File: config.mk
export PLATFORM = asap7
export DESIGN_NAME = vga_frame_reader
export DESIGN_NICKNAME = d
export VERILOG_FILES = /design/src/rtl/vga_pkg.sv /design/src/rtl/vga_timing_gen.sv /design/src/rtl/vga_frame_reader.sv
export SDC_FILE = /design/constraint.sdc
export NUM_CORES = 1
export LEC_CHECK = 0
export ABC_CLOCK_PERIOD_IN_PS = 520
export BUFFER_PORTS_ARGS = -buffer_cell BUFx4_ASAP7_75t_R
export CAP_MARGIN = 40
export CORE_MARGIN = 0.5
export CORE_UTILIZATION = 45
export CORNER = BC
export DETAILED_ROUTE_END_ITERATION = 10
export GPL_TIMING_DRIVEN = 0
export PLACE_DENSITY = 0.65
export SYNTH_ARGS = -nofsm -noshare
export SYNTH_HDL_FRONTEND = slang
export SYNTH_HIERARCHICAL = 1
export SYNTH_MINIMUM_KEEP_SIZE = 0
export SYNTH_SLANG_ARGS = --single-unit
File: constraint.sdc
# times in ps, capacitances in fF
create_clock -name Clk_100M -period 520 [get_ports Clk_100M]
set_clock_uncertainty 20 [all_clocks]
set_input_delay 78 -clock Clk_100M [delete_from_list [all_inputs] [get_ports Clk_100M]]
set_output_delay 78 -clock Clk_100M [all_outputs]
set_load 2 [all_outputs]
File: src/rtl/vga_pkg.sv
// Shared constants and payload types for the VGA frame-buffer display path.
package vga_pkg;

    localparam int unsigned VGA_H_VIS  = 640;
    localparam int unsigned VGA_H_FP   = 16;
    localparam int unsigned VGA_H_SYNC = 96;
    localparam int unsigned VGA_H_BP   = 48;
    localparam int unsigned VGA_V_VIS  = 480;
    localparam int unsigned VGA_V_FP   = 10;
    localparam int unsigned VGA_V_SYNC = 2;
    localparam int unsigned VGA_V_BP   = 33;

    localparam int unsigned H_TOTAL = VGA_H_VIS + VGA_H_FP + VGA_H_SYNC + VGA_H_BP;
    localparam int unsigned V_TOTAL = VGA_V_VIS + VGA_V_FP + VGA_V_SYNC + VGA_V_BP;

    localparam int unsigned FB_AW = 19;
    localparam int unsigned PIX_W = 12;
    localparam int unsigned CH_W  = 4;

    // RGB444 field positions within a frame-buffer word
    localparam int unsigned R_LSB = 8;
    localparam int unsigned G_LSB = 4;
    localparam int unsigned B_LSB = 0;

    typedef struct packed {
        logic [CH_W-1:0] r;
        logic [CH_W-1:0] g;
        logic [CH_W-1:0] b;
    } rgb444_t;

endpackage

File: src/rtl/vga_timing_gen.sv
// Pixel-enable divider plus h/v raster counters; sync/visible flags describe the
// position that the counters hold, and are refreshed together with them.
module vga_timing_gen
    import vga_pkg::*;
#(
    parameter int unsigned H_VIS  = VGA_H_VIS,
    parameter int unsigned H_FP   = VGA_H_FP,
    parameter int unsigned H_SYNC = VGA_H_SYNC,
    parameter int unsigned H_BP   = VGA_H_BP,
    parameter int unsigned V_VIS  = VGA_V_VIS,
    parameter int unsigned V_FP   = VGA_V_FP,
    parameter int unsigned V_SYNC = VGA_V_SYNC,
    parameter int unsigned V_BP   = VGA_V_BP
) (
    input  logic i_clk,
    input  logic i_rst_n,
    output logic o_pix_step_c,
    output logic o_cap_slot_c,
    output logic o_frame_wrap_c,
    output logic o_visible_nxt_c,
    output logic o_visible,
    output logic o_hs,
    output logic o_vs,
    output logic o_vblank_start
);

    localparam int unsigned LINE_LEN    = H_VIS + H_FP + H_SYNC + H_BP;
    localparam int unsigned FRAME_LINES = V_VIS + V_FP + V_SYNC + V_BP;
    localparam int unsigned HW          = $clog2(LINE_LEN);
    localparam int unsigned VW          = $clog2(FRAME_LINES);

    logic [1:0]    r_ph;
    logic [HW-1:0] r_h;
    logic [HW-1:0] w_h_nxt;
    logic [VW-1:0] r_v;
    logic [VW-1:0] w_v_nxt;
    logic          w_h_wrap;
    logic          w_v_wrap;
    logic          w_hs_nxt;
    logic          w_vs_nxt;
    logic          w_vblank_nxt;

    // Next raster position and the flags that will describe it
    always_comb begin
        w_h_wrap        = (r_h == HW'(LINE_LEN - 1));
        w_v_wrap        = (r_v == VW'(FRAME_LINES - 1));
        w_h_nxt         = w_h_wrap ? '0 : r_h + HW'(1);
        w_v_nxt         = r_v;
        if (w_h_wrap) begin
            w_v_nxt = w_v_wrap ? '0 : r_v + VW'(1);
        end
        o_pix_step_c    = (r_ph == 2'd3);
        o_cap_slot_c    = (r_ph == 2'd1);
        o_frame_wrap_c  = o_pix_step_c && w_h_wrap && w_v_wrap;
        o_visible_nxt_c = (w_h_nxt < HW'(H_VIS)) && (w_v_nxt < VW'(V_VIS));
        w_hs_nxt        = (w_h_nxt >= HW'(H_VIS + H_FP)) &&
                          (w_h_nxt <  HW'(H_VIS + H_FP + H_SYNC));
        w_vs_nxt        = (w_v_nxt >= VW'(V_VIS + V_FP)) &&
                          (w_v_nxt <  VW'(V_VIS + V_FP + V_SYNC));
        w_vblank_nxt    = (w_h_nxt == '0) && (w_v_nxt == VW'(V_VIS));
    end

    always_ff @(posedge i_clk or negedge i_rst_n) begin
        if (!i_rst_n) begin
            r_ph           <= '0;
            r_h            <= '0;
            r_v            <= '0;
            o_visible      <= 1'b1;
            o_hs           <= 1'b0;
            o_vs           <= 1'b0;
            o_vblank_start <= 1'b0;
        end else begin
            r_ph <= r_ph + 2'd1;
            if (o_pix_step_c) begin
                r_h            <= w_h_nxt;
                r_v            <= w_v_nxt;
                o_visible      <= o_visible_nxt_c;
                o_hs           <= w_hs_nxt;
                o_vs           <= w_vs_nxt;
                o_vblank_start <= w_vblank_nxt;
            end
        end
    end

endmodule

File: src/rtl/vga_frame_reader.sv
// Reads the RGB444 frame buffer through BRAM port B and drives VGA colour/sync
// with all outputs two cycles behind addrB, plus a once-per-frame vblank tick.
module vga_frame_reader
    import vga_pkg::*;
#(
    parameter int unsigned H_VIS  = VGA_H_VIS,
    parameter int unsigned H_FP   = VGA_H_FP,
    parameter int unsigned H_SYNC = VGA_H_SYNC,
    parameter int unsigned H_BP   = VGA_H_BP,
    parameter int unsigned V_VIS  = VGA_V_VIS,
    parameter int unsigned V_FP   = VGA_V_FP,
    parameter int unsigned V_SYNC = VGA_V_SYNC,
    parameter int unsigned V_BP   = VGA_V_BP
) (
    input  logic             Clk_100M,
    input  logic             Rst_n,
    output logic [FB_AW-1:0] addrB,
    input  logic [PIX_W-1:0] doutB,
    output logic [CH_W-1:0]  vga_r,
    output logic [CH_W-1:0]  vga_g,
    output logic [CH_W-1:0]  vga_b,
    output logic             vga_hs,
    output logic             vga_vs,
    output logic             frame_tick
);

    logic             w_pix_step;
    logic             w_cap_slot;
    logic             w_frame_wrap;
    logic             w_visible_nxt;
    logic             w_visible;
    logic             w_hs;
    logic             w_vs;
    logic             w_vblank_start;
    logic [FB_AW-1:0] r_index;
    logic [FB_AW-1:0] w_index_nxt;
    logic             r_vis1;
    logic             r_hs1;
    logic             r_vs1;
    logic             r_tick1;
    rgb444_t          w_pix;

    vga_timing_gen #(
        .H_VIS  (H_VIS),
        .H_FP   (H_FP),
        .H_SYNC (H_SYNC),
        .H_BP   (H_BP),
        .V_VIS  (V_VIS),
        .V_FP   (V_FP),
        .V_SYNC (V_SYNC),
        .V_BP   (V_BP)
    ) u_timing (
        .i_clk           (Clk_100M),
        .i_rst_n         (Rst_n),
        .o_pix_step_c    (w_pix_step),
        .o_cap_slot_c    (w_cap_slot),
        .o_frame_wrap_c  (w_frame_wrap),
        .o_visible_nxt_c (w_visible_nxt),
        .o_visible       (w_visible),
        .o_hs            (w_hs),
        .o_vs            (w_vs),
        .o_vblank_start  (w_vblank_start)
    );

    assign w_pix = rgb444_t'(doutB);

    // r_index counts visible pixels already passed, so it is the index of the next one
    always_comb begin
        w_index_nxt = r_index;
        if (w_frame_wrap) begin
            w_index_nxt = '0;
        end else if (w_visible) begin
            w_index_nxt = r_index + FB_AW'(1);
        end
    end

    always_ff @(posedge Clk_100M or negedge Rst_n) begin
        if (!Rst_n) begin
            r_index <= '0;
            addrB   <= '0;
        end else if (w_pix_step) begin
            r_index <= w_index_nxt;
            addrB   <= w_visible_nxt ? w_index_nxt : '0;
        end
    end

    // Flags wait one cycle alongside the BRAM read
    always_ff @(posedge Clk_100M or negedge Rst_n) begin
        if (!Rst_n) begin
            r_vis1  <= 1'b0;
            r_hs1   <= 1'b0;
            r_vs1   <= 1'b0;
            r_tick1 <= 1'b0;
        end else begin
            r_vis1  <= w_visible;
            r_hs1   <= w_hs;
            r_vs1   <= w_vs;
            r_tick1 <= w_vblank_start;
        end
    end

    // Output stage samples doutB only in the slot two cycles after addrB changes
    always_ff @(posedge Clk_100M or negedge Rst_n) begin
        if (!Rst_n) begin
            vga_r      <= '0;
            vga_g      <= '0;
            vga_b      <= '0;
            vga_hs     <= 1'b1;
            vga_vs     <= 1'b1;
            frame_tick <= 1'b0;
        end else begin
            frame_tick <= w_cap_slot && r_tick1;
            if (w_cap_slot) begin
                vga_r  <= r_vis1 ? w_pix.r : '0;
                vga_g  <= r_vis1 ? w_pix.g : '0;
                vga_b  <= r_vis1 ? w_pix.b : '0;
                vga_hs <= ~r_hs1;
                vga_vs <= ~r_vs1;
            end
        end
    end

endmodule
Word level (Yosys, flattened, before mapping)
Cells that the tools add are included.

Flip-flop bits (word level): 83. Bits in latches: 0. Memory bits (writable): 0. ROM bits: 0. Input bits: 14. Output and inout port bits: 34. Memories: 0.

Add/sub/neg operators: 4. $mul: 0. Div/mod/pow operators: 0. $lt $le $gt $ge: 6. Equal/unequal tests: 5. Shift-type cells: 0. Multiplexer cells: 9. Bitwise gates (word level): 2. Reduce and logical (&&, ||, !) cells: 8.

Operators with widths (count): $mux 19 (3); $mux 10 (3); $add 10x1->10 const B (2); $eq 10x10->1 const B (2); $lt 10x10->1 const B (2); $lt 10x9->1 const B (2); $add 19x1->19 const B (1); $mux 4 (3); $eq 10x9->1 const B (1); $ge 10x10->1 const B (1); $ge 10x9->1 const B (1); $logic_not 10->1 (1); $logic_and 1x1->1 (7); $add 2x1->2 const B (1); $eq 2x1->1 const B (1); $eq 2x2->1 const B (1); $not 1->1 (2).

Depth between registers and ports, before layout
Depth in word-level cells: 6. Depth in mapped cells: 12. Depth with buffers taken out: 8.

Cells and area by module
Netlist, hierarchy kept.

By module, submodules not included: vga_frame_reader (instances 1, cells each 280, area an instance 42.063 um^2); vga_timing_gen (instances 1, cells each 161, area an instance 23.051 um^2).

Least setup slack after synthesis
Ideal clock, no wire load.

Path type: reg2reg. Start: register u_timing.r_ph[0]. End: register r_index[16]. Setup time: 5.7 ps. Arrival: 290.9 ps. Data required time: 494.3 ps. Slack: 203.4 ps. Stages on the path, launching flop included: 13. Buffers on the path: 5. Period minus slack after synthesis: 316.6 ps. Cell sequence: DFFASRHQNx1 OR2x2 BUFx2 INVx1 BUFx2 AND3x1 BUFx2 INVx1 BUFx2 NAND2x1 BUFx2 NOR3x1 OR3x1.

Longest elaborated chain between the ends: 4.

RTL lines: from (decl) (line vga_timing_gen.sv:32) `logic [1:0] r_ph;`; from (signal assigned) (line vga_timing_gen.sv:73) `r_ph <= r_ph + 2'd1;`; $eq 2x2->1 (line vga_timing_gen.sv:52) `o_pix_step_c = (r_ph == 2'd3);`; net w_pix_step (line vga_frame_reader.sv:27) `logic w_pix_step;`; $logic_and 1x1->1 (2 in a row) (line vga_timing_gen.sv:54) `o_frame_wrap_c = o_pix_step_c && w_h_wrap && w_v_wrap;`; net w_frame_wrap (line vga_frame_reader.sv:29) `logic w_frame_wrap;`; $mux 19 (line vga_frame_reader.sv:70) `if (w_frame_wrap) begin`; to (signal assigned) (line vga_frame_reader.sv:82) `r_index <= w_index_nxt;`; to (decl) (line vga_frame_reader.sv:35) `logic [FB_AW-1:0] r_index;`.

The timed path passes the listed nets, and every way through them passes these cells. A chain may end at the register's enable or synchronous reset.

Worst setup path after layout
Ends and elaborated chain as after synthesis.

==> flow_metrics.env <==
export IMPL_cts_hold_buf=0
export IMPL_slowest_delay_ps=54
export IMPL_worst_path_buf_inv=7
export IMPL_cp_start_kind="flip-flop"
export IMPL_critPathKind="reg -> reg"
export IMPL_dr_pass1_iters=4
export IMPL_final_area_um2=77.73
export IMPL_drive_above_1_share_pct=25.47
export IMPL_synth_area_um2=65.11
export IMPL_cts_buffers=9
export IMPL_max_freq_mhz=2799
export IMPL_htreeDepth=3
export IMPL_io_pins=48
export IMPL_die_width_um=13.03
export IMPL_drv_cap=0
export IMPL_seq_area_frac_synth_pct=48.32
export IMPL_synth_simple_area_share_pct=20.47
export IMPL_first_iter_violations=115
export IMPL_setup_violations=0
export IMPL_dp_hpwl_um=861.6
export IMPL_io_buffer_count=47
export IMPL_cp_cell_sequence="OR2x2 > BUFx2 > INVx1 > BUFx2 > AND3x1 > BUFx2 > INVx1 > BUFx2 > NAND2x1 > BUFx2 > NOR3x1 > OR3x1"
export IMPL_wl_per_cell_um=1.825
export IMPL_num_vias=4612
export IMPL_yosysTopAreaCell="DFFASRHQNx1"
export IMPL_arrival_ps=382
export IMPL_synth_top_cell_area_share_pct=48.32
export IMPL_core_area_um2=142.4
export IMPL_grt_overflow=0
export IMPL_cp_common_cell="BUFx2"
export IMPL_synthCells=441
export IMPL_tns_ps=0
export IMPL_cellPowerDensity_mw_per_mm2=4230
export IMPL_drc=0
export IMPL_gp_congestion=0.5250
export IMPL_cts_tree="built"
export IMPL_wl_um=1228
export IMPL_worst_path_max_fanout=10
export IMPL_via_per_inst=6.853
export IMPL_hold_violations=0
export IMPL_postSynthAreaPerCell_um2=0.1477
export IMPL_p_leak_uw=0.03992
export IMPL_clock_latency_ps=50
export IMPL_seq_area_um2=31.46
export IMPL_die_h_um=13.03
export IMPL_fin_nets=594
export IMPL_crit_slowest_cell="DFFASRHQNx1"
export IMPL_ir_drop_v=0.001383
export IMPL_initial_utilization_pct=45.72
export IMPL_slew_headroom_pct=45.91
export IMPL_postCtsSetupBuffers=0
export IMPL_cts_resized=0
export IMPL_synth_seq_cells=83
export IMPL_area_growth_pct=19.37
export IMPL_synth_compound_area_share_pct=16.82
export IMPL_outcome="complete, no violations"
export IMPL_hp_class="reg -> reg"
export IMPL_yosysWarnings=33
export IMPL_synth_fa_ha_area_share_pct=0
export IMPL_synth_xor_area_share_pct=6.986
export IMPL_slew_viol_final=0
export IMPL_async_flop_share_pct=100.0
export IMPL_placed_cell_area_um2=76.02
export IMPL_n_antenna_cell=0
export IMPL_ys_types=34
export IMPL_end_kind="flip-flop"
export IMPL_cts_buffer_depth=2
export IMPL_rsz0062_at_grt="false"
export IMPL_crit_family="buffers and inverters"
export IMPL_nFillCells=778
export IMPL_power_uw=328.8
export IMPL_layout_min_cycle_time_ps=357.3
export IMPL_multi_input_area_um2=28.82
export IMPL_grt_util_all_layers_pct=9.416
export IMPL_cts_clk_slew_worst_paths_ps=20
export IMPL_grt_pass1_vias=4147
export IMPL_cts_sinks=83
export IMPL_tightest_slew_ps=173.1
export IMPL_grt_max_degree=84
export IMPL_rows=44
export IMPL_cts_root_buffer="BUFx4"
export IMPL_cp_required_ps=545
export IMPL_synth_flop_cell="DFFASRHQNx1"
export IMPL_die_area_um2=169.8
export IMPL_ant_nets=0
export IMPL_synth_comb_area_leader="simple AND/OR/NAND/NOR gates"
export IMPL_yosys_top_cells_area="DFFASRHQNx1 (48%), AO21x1 (4.7%), INVx1 (4.6%)"
export IMPL_period_share_pct=68.72
export IMPL_grt_pass1_wl_um=1989
export IMPL_r2r_setup_slack_ps=163
[placed cells by master, fill, tap and decap left out, types with 10 or more instances in the layout]
cell type / count
OR4x1: 15
BUFx2: 21
BUFx4: 56
INVx1: 68
AO32x1: 15
DFFASRHQNx1: 83
AND3x1: 22
TIEHIx1: 83
NAND2x1: 10
XOR2x2: 12
OR2x2: 11
NOR2x1: 12
OR3x1: 28
AO21x1: 35
AND2x2: 16
XNOR2x2: 12
OAI21x1: 19
[final timing paths]
path                                       startpoint  cells after the start                      end
setup / recovery           u_timing/r_ph[0]$_DFF_PN0_                     12  r_index[16]$_DFFE_PN0P_
hold / removal              u_timing/o_hs$_DFFE_PN0P_                      1          r_hs1$_DFF_PN0_
setup reg to reg           u_timing/r_ph[0]$_DFF_PN0_                     12  r_index[16]$_DFFE_PN0P_
hold reg to reg             u_timing/o_hs$_DFFE_PN0P_                      1          r_hs1$_DFF_PN0_
max in group asynchronous                       Rst_n                      1       vga_vs$_DFFE_PN1P_
min in group asynchronous                       Rst_n                      1    addrB[10]$_DFFE_PN0P_
[cell families (layout without fill, tap and decap cells)]
kind of cell | count (synthesis) | after routing
other cells | 2 | 83
buf+inv | 91 | 154
compound gates | 99 | 99
flops | 83 | 83
xor+xnor | 28 | 28
simple gates | 138 | 138
[registers in the layout (all words and copies together) (netlist names), 2 cells and up]
register and count:
vga_g 4, u_timing/r_h 10, u_timing/r_v 10, vga_r 4, u_timing/r_ph 2, addrB 19, vga_b 4, r_index 19
[Yosys cell counts (all sizes together) (5+ instances only)]
master,count
AO21,35
OR4,15
OR5,7
BUF,23
AO32,15
AO22,5
OAI22,9
OR2,11
DFFASRHQN,83
NOR2,12
AND3,22
NAND2,10
AND2,16
OR3,28
NOR3,6
OA21,9
AND4,6
INV,68
XOR2,12
XNOR2,16
OAI21,19
[area by class of cell]
class	count	share of cell area, %
Inverter	68	3.827
Sequential cell	83	40.48
Clock buffer	10	1.482
Buffer	23	2.270
Tie cell	83	4.671
Clock inverter	6	0.7128
Tap cell	88	3.301
Multi-Input combinational cell	265	37.09
Timing Repair Buffer	47	6.171
[worst register-to-register path, stage by stage (launching register included)]
cell and delay (ps):
DFFASRHQNx1 54, OR2x2 23, BUFx2 21, INVx1 23, BUFx2 32, AND3x1 25
BUFx2 24, INVx1 11, BUFx2 27, NAND2x1 21, BUFx2 33, NOR3x1 17
OR3x1 22
[metal layers]
| metal | vias to the layer above | track usage, % | wire [um] |
|---|---|---|---|
| M4 | 37 | 2.626 | 100 |
| M2 | 2628 | 22.91 | 495 |
| M3 | 249 | 18.11 | 599 |
| M1 | 1698 | - | - |
| M5 | 0 | 2.744 | 32 |
| M6 | 0 | 0 | 0 |
| M7 | - | 0 | 0 |
[power by group]
group / switching (uW) / internal [uW] / leakage [uW]
clock network: 92.7 / 62.3 / 0.00134
logic: 14.1 / 8.11 / 0.0297
registers: 0.535 / 151 / 0.00889
total: 107 / 221 / 0.0399
[per-stage QoR]
stage	util (%)	hold slack, ps	instances	setup WS [ps]
after global placement	53.38	12.73	657	171.4
after CTS	54.58	11.65	673	163.4
final	54.58	11.47	673	162.7
after global routing	54.58	12.35	673	149.9
after floorplan	-	12.46	522	203.4
after detailed placement	53.38	13.37	657	168.7
Note: power is estimated with default switching activity, not from simulation.
